--- src/rtl/xoodoo_rdi_buffer_pkg.sv ---
// xoodoo_rdi_buffer_pkg: shared widths and whitening LFSR constants for the
// Xoodoo mask-randomness buffer.
package xoodoo_rdi_buffer_pkg;
   localparam int XOODOO_STATE_W = 384;
   localparam int RDI_BLOCK_W = 768;
   localparam logic [63:0] RDI_LFSR_SEED = 64'h9E37_79B9_7F4A_7C15;
   // Fibonacci taps 64,63,61,60 as state bits 63,62,60,59
   localparam logic [63:0] RDI_LFSR_TAPS = 64'hD800_0000_0000_0000;
   function automatic logic [63:0] lfsr_next(input logic [63:0] s);
      return {s[62:0], ^(s & RDI_LFSR_TAPS)};
   endfunction
endpackage

--- src/rtl/xoodoo_rdi_buffer_if.sv ---
// xoodoo_rdi_buffer_if: random-word input, mask-block output and flush
// signals of the buffer; slave = buffer side, master = source/core side.
interface xoodoo_rdi_buffer_if
   import xoodoo_rdi_buffer_pkg::*;
   #(parameter int RND_W = 64);
   logic flush_i;
   logic [RND_W-1:0] rnd_i;
   logic rnd_valid_i;
   logic rnd_ready_o;
   logic [XOODOO_STATE_W-1:0] rs0_o;
   logic [XOODOO_STATE_W-1:0] rs1_o;
   logic rdi_valid_o;
   logic rdi_ready_i;
   logic [3:0] fill_level_o;
   modport slave (input flush_i, rnd_i, rnd_valid_i, rdi_ready_i,
                  output rnd_ready_o, rs0_o, rs1_o, rdi_valid_o, fill_level_o);
   modport master (output flush_i, rnd_i, rnd_valid_i, rdi_ready_i,
                   input rnd_ready_o, rs0_o, rs1_o, rdi_valid_o, fill_level_o);
endinterface

--- src/rtl/xoodoo_rdi_lfsr.sv ---
// xoodoo_rdi_lfsr: 64-bit Fibonacci whitening LFSR, one step per accepted
// word; reset and flush restore the seed.
module xoodoo_rdi_lfsr
   import xoodoo_rdi_buffer_pkg::*;
(
   input  logic        clk_i,
   input  logic        rst_ni,
   input  logic        flush_i,
   input  logic        step_i,
   output logic [63:0] state_o
);
   always_ff @(posedge clk_i or negedge rst_ni)
      if (!rst_ni) state_o <= RDI_LFSR_SEED;
      else if (flush_i) state_o <= RDI_LFSR_SEED;
      else if (step_i) state_o <= lfsr_next(state_o);
endmodule

--- src/rtl/xoodoo_rdi_buffer.sv ---
// xoodoo_rdi_buffer: packs RND_W-bit random words into 768-bit two-share mask
// blocks for the Xoodoo core; whitening via RDI_LFSR_WHITEN_EN.
module xoodoo_rdi_buffer
   import xoodoo_rdi_buffer_pkg::*;
   #(parameter int RND_W = 64)
(
   input logic clk_i,
   input logic rst_ni,
   xoodoo_rdi_buffer_if.slave bus
);
   localparam int NW = RDI_BLOCK_W / RND_W;
   localparam logic [3:0] NW_L = 4'(NW);
   if (RDI_BLOCK_W % RND_W != 0 || NW > 15) begin : g_bad_w
      $error("RND_W must divide 768 into at most 15 words");
   end
   logic [RDI_BLOCK_W-1:0] fill_q;
   logic [RDI_BLOCK_W-1:0] out_q;
   logic [3:0] cnt_q;
   logic valid_q;
   logic accept;
   logic transfer;
   logic consume;
   logic [RND_W-1:0] word;
   assign bus.rnd_ready_o = (cnt_q < NW_L) && !bus.flush_i;
   assign accept = bus.rnd_valid_i && bus.rnd_ready_o;
   assign transfer = (cnt_q == NW_L) && (!valid_q || bus.rdi_ready_i);
   assign consume = valid_q && bus.rdi_ready_i;
`ifdef RDI_LFSR_WHITEN_EN
   if (RND_W != 64) begin : g_bad_whiten_w
      $error("whitening requires RND_W = 64");
   end
   logic [63:0] mask;
   xoodoo_rdi_lfsr u_lfsr (
      .clk_i   (clk_i),
      .rst_ni  (rst_ni),
      .flush_i (bus.flush_i),
      .step_i  (accept),
      .state_o (mask)
   );
   assign word = bus.rnd_i ^ mask;
`else
   assign word = bus.rnd_i;
`endif
   // transfer and accept are exclusive: transfer needs a full fill register
   always_ff @(posedge clk_i or negedge rst_ni)
      if (!rst_ni) begin
         fill_q <= '0;
         out_q <= '0;
         cnt_q <= '0;
         valid_q <= 1'b0;
      end else if (bus.flush_i) begin
         fill_q <= '0;
         out_q <= '0;
         cnt_q <= '0;
         valid_q <= 1'b0;
      end else begin
         if (accept) begin
            fill_q[RND_W*cnt_q +: RND_W] <= word;
            cnt_q <= cnt_q + 4'd1;
         end
         if (transfer) begin
            out_q <= fill_q;
            cnt_q <= '0;
            valid_q <= 1'b1;
         end else if (consume) begin
            out_q <= '0;
            valid_q <= 1'b0;
         end
      end
   assign bus.rs0_o = out_q[XOODOO_STATE_W-1:0];
   assign bus.rs1_o = out_q[RDI_BLOCK_W-1:XOODOO_STATE_W];
   assign bus.rdi_valid_o = valid_q;
   assign bus.fill_level_o = cnt_q;
endmodule

--- src/flat_wrapper.sv ---
// flat-port wrapper written by rule: the top's interface ports become plain ports
module xoodoo_rdi_buffer_flat import xoodoo_rdi_buffer_pkg::*;
#(parameter int RND_W = 64)
  (clk_i, rst_ni, bus_flush_i, bus_rnd_i, bus_rnd_valid_i, bus_rdi_ready_i, bus_rnd_ready_o, bus_rs0_o, bus_rs1_o, bus_rdi_valid_o, bus_fill_level_o);
  xoodoo_rdi_buffer_if #(.RND_W(RND_W)) bus_i ();
  input logic clk_i;
  input logic rst_ni;
  input wire logic [$bits(bus_i.flush_i)-1:0] bus_flush_i;
  input wire logic [$bits(bus_i.rnd_i)-1:0] bus_rnd_i;
  input wire logic [$bits(bus_i.rnd_valid_i)-1:0] bus_rnd_valid_i;
  input wire logic [$bits(bus_i.rdi_ready_i)-1:0] bus_rdi_ready_i;
  output wire logic [$bits(bus_i.rnd_ready_o)-1:0] bus_rnd_ready_o;
  output wire logic [$bits(bus_i.rs0_o)-1:0] bus_rs0_o;
  output wire logic [$bits(bus_i.rs1_o)-1:0] bus_rs1_o;
  output wire logic [$bits(bus_i.rdi_valid_o)-1:0] bus_rdi_valid_o;
  output wire logic [$bits(bus_i.fill_level_o)-1:0] bus_fill_level_o;
  assign bus_i.flush_i = bus_flush_i;
  assign bus_i.rnd_i = bus_rnd_i;
  assign bus_i.rnd_valid_i = bus_rnd_valid_i;
  assign bus_i.rdi_ready_i = bus_rdi_ready_i;
  assign bus_rnd_ready_o = bus_i.rnd_ready_o;
  assign bus_rs0_o = bus_i.rs0_o;
  assign bus_rs1_o = bus_i.rs1_o;
  assign bus_rdi_valid_o = bus_i.rdi_valid_o;
  assign bus_fill_level_o = bus_i.fill_level_o;
  xoodoo_rdi_buffer #(.RND_W(RND_W)) u_core (.clk_i(clk_i), .rst_ni(rst_ni), .bus(bus_i));
endmodule
--- config.mk ---
export PLATFORM = asap7
export DESIGN_NAME = xoodoo_rdi_buffer_flat
export DESIGN_NICKNAME = d
export VERILOG_FILES = /design/src/rtl/xoodoo_rdi_buffer_pkg.sv /design/src/rtl/xoodoo_rdi_buffer_if.sv /design/src/rtl/xoodoo_rdi_lfsr.sv /design/src/rtl/xoodoo_rdi_buffer.sv /design/src/flat_wrapper.sv
export SDC_FILE = /design/constraint.sdc
export NUM_CORES = 2
export LEC_CHECK = 0
export BUFFER_PORTS_ARGS = -buffer_cell BUFx2_ASAP7_75t_R
export CAP_MARGIN = 20
export CORE_AREA = 1.5 1.5 39.8 49.5
export CORNER = BC
export CTS_BUF_LIST = BUFx8_ASAP7_75t_R
export DETAILED_ROUTE_END_ITERATION = 10
export DIE_AREA = 0 0 41.3 51
export HOLD_SLACK_MARGIN = 10.0
export PLACE_DENSITY_LB_ADDON = 0.3
export SLEW_MARGIN = 15
export SYNTH_ARGS = -nofsm -noshare
export SYNTH_HDL_FRONTEND = slang
export SYNTH_SLANG_ARGS = --single-unit
--- constraint.sdc ---
# times in ps, capacitances in fF
create_clock -name clk_i -period 350 [get_ports clk_i]
set_input_delay 70 -clock clk_i [delete_from_list [all_inputs] [get_ports clk_i]]
set_output_delay 70 -clock clk_i [all_outputs]
set_load 1 [all_outputs]
==> results_tabular.tex <==
\begin{tabular}{lr}
\hline
Metric & Value \\
\hline
\multicolumn{2}{l}{\textbf{Status}} \\
\quad Result of the run & finished with violations \\
\quad Violations in the final reports & slew limit \\
\multicolumn{2}{l}{\textbf{Global route}} \\
\quad First-pass GRT wire length & 41000 um \\
\quad GRT Residual Overflow & 0 \\
\quad Pin count of the biggest net entering global routing & 94 \\
\quad Via count of the first global-routing pass & 66080 \\
\quad Total routing usage reported by global routing & 15.4\% \\
\multicolumn{2}{l}{\textbf{Clock tree}} \\
\quad Insertion delay to the later sink of the worst-skew pair & 86 ps \\
\quad Depth of the CTS H-tree & 4 \\
\quad Clock Tree Root & BUFx8\_ASAP7\_75t\_R \\
\quad Clock transition time at the flip-flop clock pins of the worst setup and hold paths & 12 ps \\
\quad Number of setup buffers added after CTS & 0 \\
\quad Clock sink total & 1541 \\
\quad Deepest clock path buffer count & 3 \\
\quad Inserted Clock Buffers & 164 \\
\quad CTS tree & built \\
\multicolumn{2}{l}{\textbf{Detailed routing}} \\
\quad WL per Instance & 2.91 um \\
\quad Vias & 75223 \\
\quad Routed length on M2 & 8760 um \\
\quad Detailed-routing iteration count for the pre-antenna-repair pass & 5 \\
\quad Via-per-instance ratio & 7.87 \\
\quad Remaining routing DRC violations & 0 \\
\quad Final WL & 27800 um \\
\quad Initial detailed-routing violation count & 2578 \\
\quad DRT antenna net count & 0 \\
\quad M4 Wirelength & 4970 um \\
\quad M3 routed wirelength & 13300 um \\
\multicolumn{2}{l}{\textbf{Power and ir drop}} \\
\quad Fraction of power spent switching nets & 32.3\% \\
\quad Int Pwr & 0.00663 W \\
\quad Worst vdd ir & 5370 uV \\
\quad Total power consumption of the routed design & 0.00980 W \\
\quad Leakage power & 570 nW \\
\quad Ratio of total power to cell area & 8020 nW/um\^{}2 \\
\quad Clock network fraction of design power & 52.2\% \\
\quad Share of total power in combinational logic & 9.6\% \\
\quad Sequential share of power & 38.2\% \\
\quad Net switching power figure & 0.00316 W \\
\multicolumn{2}{l}{\textbf{Finish}} \\
\quad Footprint of the multi-input gates & 383 um\^{}2 \\
\quad Nets@finish & 9055 \\
\quad Storage cell area & 584 um\^{}2 \\
\quad Area growth from synthesis to final layout & 15.9\% \\
\quad Number of diodes added for antenna fixing & 0 \\
\quad Layout cell share with drive strength beyond 1 & 29.1\% \\
\quad Filler cell count in the final layout & 8791 \\
\multicolumn{2}{l}{\textbf{Synth}} \\
\quad Library cell occupying the most area in the post-synthesis netlist & DFFASRHQNx1\_ASAP7\_75t\_R \\
\quad Part of the Yosys area used for sequential elements & 55.4\% \\
\quad Cells after synthesis & 6669 \\
\quad Top cells by area, synth & DFFASRHQNx1\_ASAP7\_75t\_R, AOI21x1\_ASAP7\_75t\_R, OR3x1\_ASAP7\_75t\_R \\
\quad Synthesis Warnings & 1 \\
\quad Mean Syn Cell Area & 0.158 um\^{}2 \\
\quad Mapped cell area & 1050 um\^{}2 \\
\quad Fraction of synthesized cell area taken by the top area cell type & 55.4\% \\
\quad Total of flip-flops plus latches after synthesis & 1541 \\
\quad Cell variety after synth & 32 \\
\multicolumn{2}{l}{\textbf{STA}} \\
\quad Setup TNS & 0 ps \\
\quad Min cycle time layout & 314 ps \\
\quad Maximum clock frequency & 3.18 GHz \\
\quad Least-Margin Pin Slew & 344 ps \\
\quad Slew margin rel. & -7.58\% \\
\quad Worst path setup slack after routing & 35.9 ps \\
\quad Fin. max-slew vios & 21 \\
\quad Post-Route Skew & 6.64 ps \\
\quad Setup repair after global routing missed its margin & no \\
\quad Endpoints failing setup & 0 \\
\quad Period Utilization, post-route & 89.7\% \\
\quad Worst-case hold slack & 22.9 ps \\
\quad Final Hold Viols & 0 \\
\multicolumn{2}{l}{\textbf{Setup path}} \\
\quad Worst setup EP type & flop \\
\quad Cell-by-cell listing of the critical path & NAND2x2 > NOR3x2 > BUFx3 > OR3x1 > AOI21x1 \\
\quad Longest individual stage delay on the worst path & 72 ps \\
\quad Required time reported for the critical path endpoint & 417 ps \\
\quad Crit path max-delay cell type & DFFASRHQNx1\_ASAP7\_75t\_R \\
\quad Setup crit start kind & flop \\
\quad Max Fanout on Critical Path & 56 \\
\quad CP arrival & 381 ps \\
\quad Type of the worst setup path & reg -> reg \\
\multicolumn{2}{l}{\textbf{Place}} \\
\quad DP HPWL & 19500 um \\
\quad IO Port Bufs & 842 \\
\quad Pre-CTS setup slack & 51.4 ps \\
\quad Last weighted congestion value of the routability-driven placer & 0.603 \\
\multicolumn{2}{l}{\textbf{Run}} \\
\quad Number of maximum-capacitance violations & 0 \\
\multicolumn{2}{l}{\textbf{Min path}} \\
\quad Worst hold path class & in -> reg \\
\multicolumn{2}{l}{\textbf{Die}} \\
\quad Starting Density & 57.6\% \\
\quad Die Y & 51 um \\
\quad Die outline area & 2110 um\^{}2 \\
\quad Core box area & 1830 um\^{}2 \\
\quad Placement row count & 177 \\
\quad DIE WIDTH & 41.3 um \\
\quad I/O pins & 843 \\
\hline
\end{tabular}
## critical path: cells and delay by family, from the launching register on
| kind | cells | cell delay, ps |
|---|---|---|
| compound gates | 1 | 10 |
| buf+inv | 1 | 51 |
| flops | 1 | 72 |
| simple gates | 3 | 121 |
## layer usage
metal	vias to the layer above	track usage [%]
M1	24990	-
M2	41677	37.7
M3	7757	29.8
M4	782	6.01
M5	15	2.84
M6	2	0.0697
M7	-	0
## per-stage QoR
stage               area [um^2]  util, %  instances
detailed placement         1170     64.1       9170
CTS                        1220     66.7       9557
global route               1220     66.8       9559
floorplan                  1120        -       8209
global placement           1170     64.1       9170
finish                     1220     66.8       9559
## final cells by class
cell class | instances | share of cell area [%]
Sequential cell | 1541 | 47.8
Multi-Input combinational cell | 3735 | 31.4
Timing Repair Buffer | 1197 | 8.01
Tie cell | 1541 | 5.52
Clock buffer | 208 | 2.98
Inverter | 806 | 2.89
Tap cell | 443 | 1.06
Clock inverter | 88 | 0.365
## sequential cells by signal, summed over array words and instances, names as in the netlist
name	count
u_core.bus.fill_level_o	4
u_core.bus.rdi_valid_o	1
u_core.fill_q	768
u_core.out_q	768
## Yosys cell counts (all sizes together)
library cell  number
AND3               8
AND4               2
DFFASRHQN       1541
OR3              862
OA21             114
XNOR2              1
OR2              740
AOI21            769
INV              806
OAI22            285
NOR2               7
TIEHI              1
AND5               2
AND2              70
OAI21            207
BUF              586
OA211            274
OR4                4
OR5                6
NAND2            342
AO21              40
NOR3               2
## path summary, 6_finish.rpt
kind,startpoint,endpoint,slack [ps],cells past startpoint
max in group asynchronous,rst_ni,u_core.fill_q[432],185,5
worst max-delay path,u_core.bus.fill_level_o[1],u_core.out_q[200],36,5
worst max register to register,u_core.bus.fill_level_o[1],u_core.out_q[200],36,5
worst min register to register,u_core.fill_q[645],u_core.fill_q[645],39,1
min in group asynchronous,rst_ni,u_core.fill_q[571],24,3
worst min-delay path,bus_rdi_ready_i,u_core.bus.rdi_valid_o,23,3
## cells in the final DEF (no fill, tap or decap), types with 2 or more instances in the layout
master                   count
OR4x2_ASAP7_75t_R            4
AO21x2_ASAP7_75t_R           4
BUFx6f_ASAP7_75t_R          97
BUFx3_ASAP7_75t_R          163
AND2x2_ASAP7_75t_R          69
OR5x2_ASAP7_75t_R            6
OR3x1_ASAP7_75t_R          861
AND4x1_ASAP7_75t_R           2
OAI22x1_ASAP7_75t_R        285
INVx1_ASAP7_75t_R          867
OA21x2_ASAP7_75t_R         114
OA211x2_ASAP7_75t_R        274
TIEHIx1_ASAP7_75t_R       1541
NAND2x1_ASAP7_75t_R        339
INVx3_ASAP7_75t_R            7
OR2x2_ASAP7_75t_R          738
BUFx8_ASAP7_75t_R          210
BUFx2_ASAP7_75t_R          932
INVx4_ASAP7_75t_R            4
AOI21x1_ASAP7_75t_R        769
DFFASRHQNx1_ASAP7_75t_R   1541
OAI21x1_ASAP7_75t_R        207
INVx2_ASAP7_75t_R           15
BUFx24_ASAP7_75t_R           2
AND3x1_ASAP7_75t_R           8
AO21x1_ASAP7_75t_R          36
NAND2x2_ASAP7_75t_R          3
NOR2x1_ASAP7_75t_R           7
## power groups by stage
stage	registers (W)	logic, W	clock network, W
after floorplan	0.00382	0.000621	0
after global placement	0.00383	0.000893	0
after detailed placement	0.00383	0.000898	0
after CTS	0.00374	0.000925	0.00511
after global routing	0.00374	0.000987	0.00531
final	0.00374	0.000943	0.00511
## kinds of logic after synthesis
logic type	after synthesis	synth area share [%]
AND/OR/NAND/NOR	2045	17.1
other	1	0.00415
XOR/XNOR	1	0.0152
flip-flops	1541	55.4
AO/OA/AOI/OAI	1689	19.2
buffers and inverters	1392	8.28
## what timing repair did
action                                 CTS  global route
endpoints found under the hold margin  172             6
hold buffers                            91             1
resized for setup                        0             0
No activity file was read; power rests on OpenSTA's default activity.
